[config.mk]
export PLATFORM = asap7
export DESIGN_NAME = memory_bus_arbiter
export DESIGN_NICKNAME = d
export VERILOG_FILES = /design/src/rtl/memory_bus_arbiter.sv
export SDC_FILE = /design/constraint.sdc
export NUM_CORES = 1
export LEC_CHECK = 0
export BUFFER_PORTS_ARGS = -buffer_cell BUFx4_ASAP7_75t_R
export CAP_MARGIN = 0
export CELL_PAD_IN_SITES_DETAIL_PLACEMENT = 0
export CELL_PAD_IN_SITES_GLOBAL_PLACEMENT = 1
export CORE_MARGIN = 1
export CORE_UTILIZATION = 20
export CORNER = TC
export DETAILED_ROUTE_END_ITERATION = 7
export PLACE_DENSITY = 0.83
export SYNTH_ARGS = -nofsm -noshare
export SYNTH_HDL_FRONTEND = slang
export SYNTH_SLANG_ARGS = --single-unit
[constraint.sdc]
# times in ps, capacitances in fF
create_clock -name Clock -period 300 [get_ports Clock]
set_input_delay 60 -clock Clock [delete_from_list [all_inputs] [get_ports Clock]]
set_output_delay 60 -clock Clock [all_outputs]
set_load 3 [all_outputs]
[src/rtl/memory_bus_arbiter.sv]
// Two-master memory bus arbiter (instruction cache M0, data cache M1) with
// round-robin ties, outstanding-transfer limiting, ack flushing and timeout.
module memory_bus_arbiter #(
  parameter int TIMEOUT        = 255,
  parameter int MAXOUTSTANDING = 4
) (
  input  logic        Clock,
  input  logic        Reset,

  input  logic        M0Cycle,
  input  logic        M0Strobe,
  input  logic        M0ReadWrite,
  input  logic [1:0]  M0DataWidth,
  input  logic [31:0] M0Address,
  input  logic [31:0] M0DataIn,
  output logic        M0Acknowledge,
  output logic        M0Stall,
  output logic [31:0] M0DataOut,

  input  logic        M1Cycle,
  input  logic        M1Strobe,
  input  logic        M1ReadWrite,
  input  logic [1:0]  M1DataWidth,
  input  logic [31:0] M1Address,
  input  logic [31:0] M1DataIn,
  output logic        M1Acknowledge,
  output logic        M1Stall,
  output logic [31:0] M1DataOut,

  output logic        MemoryBusCycle,
  output logic        MemoryBusStrobe,
  output logic        MemoryBusReadWrite,
  output logic [1:0]  MemoryDataWidth,
  output logic [31:0] MemoryAddress,
  output logic [31:0] MemoryDataIn,
  input  logic [31:0] MemoryDataOut,
  input  logic        MemoryBusAcknowledge,
  input  logic        MemoryBusStall,

  output logic        BusError,
  output logic [1:0]  Grant
);

  localparam int OutW  = $clog2(MAXOUTSTANDING + 1);
  localparam int TimeW = (TIMEOUT < 2) ? 1 : $clog2(TIMEOUT);

  typedef enum logic [1:0] {IDLE, GRANT0, GRANT1, FLUSH} arbStateT;

  arbStateT              state, nextState;
  logic [OutW-1:0]       outstanding;
  logic [TimeW-1:0]      timeoutCount;
  logic                  lastGranted;   // 0 = M0, 1 = M1
  logic                  busErrorReg;

  logic                  full;
  logic                  accepted;
  logic                  ackValid;
  logic                  counting;
  logic                  timeoutHit;
  logic                  enteringGrant;

  assign full          = (outstanding == OutW'(MAXOUTSTANDING));
  assign accepted      = MemoryBusStrobe & ~MemoryBusStall;
  assign ackValid      = MemoryBusAcknowledge & (outstanding != '0);
  assign counting      = (state != IDLE) && (outstanding != '0);
  assign timeoutHit    = counting && !MemoryBusAcknowledge &&
                         (timeoutCount == TimeW'(TIMEOUT - 1));
  assign enteringGrant = ((nextState == GRANT0) || (nextState == GRANT1)) &&
                         (nextState != state);
  assign BusError      = busErrorReg;

  // Bus routing: only the granted master is connected; everyone else is held off.
  always_comb begin
    Grant              = 2'b00;
    MemoryBusCycle     = 1'b0;
    MemoryBusStrobe    = 1'b0;
    MemoryBusReadWrite = 1'b0;
    MemoryDataWidth    = '0;
    MemoryAddress      = '0;
    MemoryDataIn       = '0;
    M0Acknowledge      = 1'b0;
    M0Stall            = 1'b1;
    M0DataOut          = '0;
    M1Acknowledge      = 1'b0;
    M1Stall            = 1'b1;
    M1DataOut          = '0;
    case (state)
      GRANT0: begin
        Grant              = 2'b01;
        MemoryBusCycle     = M0Cycle;
        MemoryBusStrobe    = M0Strobe & ~full;
        MemoryBusReadWrite = M0ReadWrite;
        MemoryDataWidth    = M0DataWidth;
        MemoryAddress      = M0Address;
        MemoryDataIn       = M0DataIn;
        M0Acknowledge      = MemoryBusAcknowledge;
        M0Stall            = MemoryBusStall | full;
        M0DataOut          = MemoryDataOut;
      end
      GRANT1: begin
        Grant              = 2'b10;
        MemoryBusCycle     = M1Cycle;
        MemoryBusStrobe    = M1Strobe & ~full;
        MemoryBusReadWrite = M1ReadWrite;
        MemoryDataWidth    = M1DataWidth;
        MemoryAddress      = M1Address;
        MemoryDataIn       = M1DataIn;
        M1Acknowledge      = MemoryBusAcknowledge;
        M1Stall            = MemoryBusStall | full;
        M1DataOut          = MemoryDataOut;
      end
      default: ;
    endcase
  end

  always_comb begin
    nextState = state;
    case (state)
      IDLE: begin
        if (M0Cycle && M1Cycle) nextState = lastGranted ? GRANT0 : GRANT1;
        else if (M0Cycle)       nextState = GRANT0;
        else if (M1Cycle)       nextState = GRANT1;
      end
      GRANT0: begin
        if (!M0Cycle) begin
          if (outstanding == '0) nextState = M1Cycle ? GRANT1 : IDLE;
          else                   nextState = FLUSH;
        end
      end
      GRANT1: begin
        if (!M1Cycle) begin
          if (outstanding == '0) nextState = M0Cycle ? GRANT0 : IDLE;
          else                   nextState = FLUSH;
        end
      end
      FLUSH: begin
        // lastGranted still names the master whose transfers are being drained
        if (outstanding == '0) begin
          if (lastGranted) nextState = M0Cycle ? GRANT0 : IDLE;
          else             nextState = M1Cycle ? GRANT1 : IDLE;
        end
      end
      default: nextState = IDLE;
    endcase
    if (timeoutHit) nextState = IDLE;
  end

  always_ff @(posedge Clock or negedge Reset) begin
    if (!Reset) begin
      state        <= IDLE;
      outstanding  <= '0;
      timeoutCount <= '0;
      lastGranted  <= 1'b1;
      busErrorReg  <= 1'b0;
    end else begin
      state       <= nextState;
      busErrorReg <= timeoutHit;

      if (timeoutHit || enteringGrant) begin
        outstanding <= '0;
      end else begin
        case ({accepted, ackValid})
          2'b10:   outstanding <= outstanding + OutW'(1);
          2'b01:   outstanding <= outstanding - OutW'(1);
          default: outstanding <= outstanding;
        endcase
      end

      if (timeoutHit || (nextState != state) || MemoryBusAcknowledge)
        timeoutCount <= '0;
      else if (counting)
        timeoutCount <= timeoutCount + TimeW'(1);

      if (enteringGrant) lastGranted <= (nextState == GRANT1);
    end
  end

endmodule

### Yosys cells after proc, flatten, opt, wreduce, memory -nomap -nowiden

Index checks and enable logic that the tools add are counted.

| cells by class | value |
|---|---|
| add/sub/neg operators | 3 |
| eq/ne operators | 10 |
| multiplexer cells | 31 |
| bitwise gates (word level) | 7 |
| reductions and logical operators | 16 |

Operator list:

| kind | count |
|---|---|
| one-hot mux 32 bit (2 select lines) | 2 |
| 2-to-1 mux 32 bit | 2 |
| 2-to-1 mux 2 bit | 12 |
| 2-to-1 mux 8 bit | 2 |
| adder 8 x 1 -> 8 bit (second input constant) | 1 |
| equality test 2 bit (second input constant) | 4 |
| equality test 8 bit (second input constant) | 1 |
| one-hot mux 2 bit (2 select lines) | 2 |
| one-hot mux 2 bit (4 select lines) | 1 |
| equality test 2 x 1 -> 1 bit (second input constant) | 3 |
| one-hot mux 1 bit (2 select lines) | 3 |
| one-hot mux 3 bit (2 select lines) | 1 |
| nonzero test 3 bit | 2 |
| logical AND 1 bit | 5 |
| 2-to-1 mux 1 bit | 5 |
| AND 1 bit | 4 |
| logical OR 1 bit | 4 |
| nonzero test 2 bit | 2 |
| adder 3 x 1 -> 3 bit (second input constant) | 1 |
| equality test 3 bit (second input constant) | 1 |
| zero test 3 bit | 1 |
| 2-to-1 mux 3 bit | 1 |
| subtractor 3 x 1 -> 3 bit (second input constant) | 1 |
| zero test 2 bit | 1 |
| other kinds (4) | 5 |

| word-level totals | value |
|---|---|
| flip-flop bits (word level) | 15 |
| input bits | 174 |
| output and inout bits | 140 |

### Depth between registers and ports, before layout

| logic depth | value |
|---|---|
| word-level depth | 10 |
| gate-level depth with buffers | 8 |

### Worst setup path before layout

OpenSTA, ideal clock, no wires.

| timing | value |
|---|---|
| kind | reg2reg |
| start point | register outstanding[1] |
| end point | register timeoutCount[5] |
| setup time | 18.9 ps |
| arrival | 294.7 ps |
| setup slack | -13.5 ps |
| stages on the path, launching flop included | 7 |
| path buffers | 0 |
| path through | DFFASRHQNx1 -> AND3x1 -> OR3x1 -> OR3x1 -> OR3x1 -> XOR2x2 -> AND2x2 |

| on the way | value |
|---|---|
| cells in the longest elaborated chain, start to end | 9 |
| elaborated cells between the ends (all ways) | 17 |
| those cells by class | eq/ne: 1; mux: 8; reduce/logical: 8 |

Ends and longest elaborated chain:

| item | RTL line | text |
|---|---|---|
| start: declaration | 50 | `logic [OutW-1:0] outstanding;` |
| start signal: assignment | 163 | `2'b10: outstanding <= outstanding + OutW'(1);` |
| start signal: assignment | 164 | `2'b01: outstanding <= outstanding - OutW'(1);` |
| start signal: assignment | 165 | `default: outstanding <= outstanding;` |
| zero test 3 bit / nonzero test 3 bit (equally long branches) | n/a |  |
| 2-to-1 mux 2 bit (tied with other cells) | 132 | `if (outstanding == '0) nextState = M0Cycle ? GRANT0 : IDLE;` |
| 2-to-1 mux 2 bit (tied with other cells) | 131 | `if (!M1Cycle) begin` |
| one-hot mux 2 bit (4 select lines) / logical AND 1 bit (equally long branches) | 118, 66 |  |
| 2-to-1 mux 2 bit | 145 | `if (timeoutHit) nextState = IDLE;` |
| inequality test 2 bit | 169 | `if (timeoutHit \|\| (nextState != state) \|\| MemoryBusAcknowledge)` |
| logical OR 1 bit (2 in a row) | 169 |  |
| 2-to-1 mux 8 bit / nonzero test 2 bit (equally long branches) | n/a |  |
| end signal: assignment | 172 | `timeoutCount <= timeoutCount + TimeW'(1);` |
| end: declaration | 51 | `logic [TimeW-1:0] timeoutCount;` |

Several ways; a longest one is shown, not always the timed one.
A chain may end at the register's enable or synchronous reset.

### Worst setup path in the final report

| timing | value |
|---|---|
| start point | register state[0] |
| end point | output port MemoryDataIn[30] |

| on the way | value |
|---|---|
| cells in the longest elaborated chain, start to end | 2 |
| elaborated cells between the ends (all ways) | 3 |
| those cells by class | eq/ne: 2; mux: 1 |

Ends and longest elaborated chain:

| item | RTL line | text |
|---|---|---|
| start: declaration | 49 | `arbStateT state, nextState;` |
| start signal: assignment | 156 | `state <= nextState;` |
| equality test 2 bit / equality test 2 x 1 -> 1 bit (equally long branches) | 87 | `case (state)` |
| one-hot mux 32 bit (2 select lines) * | 87 |  |
| end: declaration | 35 | `output logic [31:0] MemoryDataIn,` |

Mark *: on every way between the ends. The rest lies on a longest branch, timed or not.

==> impl_metrics.yaml <==
run_status:
  status: "finished with violations"
  violations: "setup timing"
critical_path:
  cp.arrival_ps: 275
  critPathCaptureType: "output pin"
  cp_max_fo: 12
  crit_type: "reg2out"
  required_ps: 240
  crit_path_start_kind: "register"
drt:
  routedLengthm2_um: 648
  wl_um: 2030
  num_vias: 4958
  final_antenna_net_count: 0
  highest_layer: "M5"
  drt_iter0_markers: 122
  wl_m3_um: 913
  firstDrtPassIters: 4
  route.m4.wl_um: 315
  wire_per_inst_um: 2.71
  via_per_inst: 6.64
  drc: 0
sta:
  setup_tns_ps: -3123
  rsz0062_at_grt: "yes"
  max_freq_ghz: 2.98
  max_slew_margin: 0.842
  drv_slew: 0
  finalSetupViolations: 144
  skew_ps: 2.73
  worst_slack_ps: -35.4
  fin_crit_sh: 1.12
  worstMarginPinSlew_ps: 50.6
  hold_viol: 0
  fin_crit_ps: 335
placement:
  dp.final_hpwl_um: 1600
  finalWeightedCongestion: 0.622
  portBuffers: 313
cells_and_area:
  nFillCells: 738
  utilization: 0.520
  nNetsFinal: 830
  drive_above_1_share: 0.692
  num_antenna_cells: 0
  areaGrowthSynthToFinish_pct: 153
floorplan:
  die_height_um: 14.7
  die_area_sq_um: 216
  start_util: 0.205
  ios: 314
  die_w_um: 14.7
  core_sq_um: 157
  row_count: 46
synth:
  syn_inst: 279
  synth_top_area_cell: "AO22x1"
  yosysSeqAreaShare: 0.176
  yosysTopAreaCellShare: 0.277
  synth_area_leaders: "AO22x1 28%, AND3x1 21%, DFFASRHQNx1 18%, BUFx2 6.3%, NAND2x1 3.3%"
  synthesis.area_sq_um: 32.2
  syn_avg_cell_area_sq_um: 0.115
  ys_seq_elements: 15
  synth.distinct_cells: 33
  yosys_warnings: 1
pwr:
  powerDensity_nw_per_um2: 22900
  netSwitchingPower_mw: 0.787
  switching_share: 0.421
  ir_drop_mv: 5.62
  pwr-share-clk: 0.028
  intPower_mw: 1.08
  pwr-share-comb: 0.933
  leakage_nw: 94.8
  seqPwrFrac: 0.039
cts:
  h-tree-depth: 1
  cts_buffer_depth: 2
  clk_pin_slew_ps: 20
  cts_tree: "built"
  numCtsBuffers: 3
  clock_sinks: 15
  hold_buffers: 0
  worstSkewPairLatency_ps: 51
  root_buffer: "BUFx4"
run:
  cap_viol_max_count: 0
global_route:
  grt_use_total: 0.104
  grt_pass1_wl_um: 2770
  grt_start_max_net_pins: 21
  gr-total-overflow: 0
  grt_pass1_vias: 4580
hold_path:
  hold_class: "in2async"
## stage by stage
step	instance area (sq um)	worst slack [ps]	std cells	hold slack (ps)	power, mW
2_1_floorplan	32.9	-6.84	293	33.3	0.805
3_3_place_gp	69.3	0.0469	708	67.4	1.37
3_5_place_dp	69.3	-1.62	708	67.7	1.37
4_1_cts	77.2	-29.2	737	9.77	1.72
5_1_grt	81.6	-41.2	747	8.82	1.92
6_report	81.6	-35.4	747	9.66	1.87
## flip-flops by register name, summed over array words and instances (netlist names)
signal	cells
timeoutCount	8
BusError	1
outstanding	3
lastGranted	1
state	2
## placed cells by master (no fill, tap or decap), types with 4 or more instances in the layout
cell type | synthesis | layout
BUFx4 | 0 | 207
BUFx6f | 0 | 110
AND3x1 | 77 | 73
AO22x1 | 68 | 49
BUFx3 | 5 | 38
BUFx4f | 0 | 23
AO22x2 | 0 | 19
DFFASRHQNx1 | 15 | 15
TIEHIx1 | 1 | 15
BUFx12f | 0 | 15
INVx1 | 11 | 10
NAND2x1 | 12 | 9
OR3x1 | 9 | 8
AO21x1 | 7 | 7
OA21x2 | 6 | 6
OAI21x1 | 5 | 5
NAND2x2 | 1 | 4
## cell families (layout without fill, tap and decap cells)
family          after synthesis  after routing  synth area share
compound gates               95             95             0.373
xor+xnor                      5              5            0.0249
buf+inv                      46            407            0.0964
flops                        15             15             0.176
other cells                   1             15           0.00136
simple gates                117            118             0.328
## cells in the mapped netlist
cell type and number:
AO22x1 68, OR5x1 1, NAND3x1 1, AOI211x1 1, DFFASRHQNx1 15, NAND2x2 1, OAI22x1 1, AND2x2 5
TIEHIx1 1, INVx4 1, AOI21x1 1, OA21x2 6, OR4x2 1, AO32x2 1, OAI21x1 5, AND2x6 1
AOI221x1 1, AO221x1 1, INVx2 1, AND3x1 77, OR4x1 3, OR3x1 9, BUFx2 28, NAND2x1 12
BUFx3 5, NOR2x1 3, XNOR2x2 2, XOR2x2 3, INVx1 11, OR2x2 3, AO21x1 7, OA211x2 2
OA22x2 1
## worst paths after layout
path / to / startpoint / cells after the start / slack (ps)
worst max-delay path: MemoryDataIn[30] / state[0]$_DFF_PN0_ / 5 / -35
min in group Clock: BusError$_DFF_PN0_ / MemoryBusAcknowledge / 3 / 54
worst max register to register: lastGranted$_DFFE_PN1P_ / state[0]$_DFF_PN0_ / 9 / -29
worst min register to register: timeoutCount[7]$_DFFE_PN0P_ / timeoutCount[7]$_DFFE_PN0P_ / 2 / 76
worst min-delay path: BusError$_DFF_PN0_ / Reset / 1 / 10
max in group asynchronous: lastGranted$_DFFE_PN1P_ / Reset / 1 / 256
## worst max-delay path: stages (launching register included)
cell and delay [ps]:
DFFASRHQNx1 73, BUFx3 31, AND2x6 31, BUFx12f 24
AO22x1 29, BUFx4 30
## layer usage
layer / vias to the layer above / GRT usage
M7: - / 0
M6: 0 / 0
M5: 0 / 0.0495
M4: 146 / 0.0570
M3: 483 / 0.205
M2: 2530 / 0.201
M1: 1799 / -
## power groups by stage
stage / registers, mW / logic, mW / clock network, mW
floorplan: 0.0699 / 0.735 / 0
global placement: 0.0743 / 1.30 / 0
detailed placement: 0.0745 / 1.30 / 0
CTS: 0.0723 / 1.59 / 0.0530
global route: 0.0734 / 1.79 / 0.0553
finish: 0.0725 / 1.74 / 0.0528
## cell type report
type | count | area [sq um] | share of cell area
clock buffer | 4 | 0.510 | 0.00625
inverter | 13 | 0.700 | 0.00858
multi-input combinational | 218 | 24.6 | 0.301
sequential | 15 | 5.69 | 0.0697
tap | 92 | 2.68 | 0.0329
tie | 15 | 0.656 | 0.00804
timing repair buffer | 390 | 46.8 | 0.574
## what timing repair did
item | in CTS | in global routing
endpoints found under the setup margin | 146 | 151
setup buffers | 16 | 7
gates cloned | 9 | 4
hold endpoints to repair | 0 | 0
pin swaps | 20 | 22
resized for setup | 165 | 135
Power figures use the tool's default switching activity.
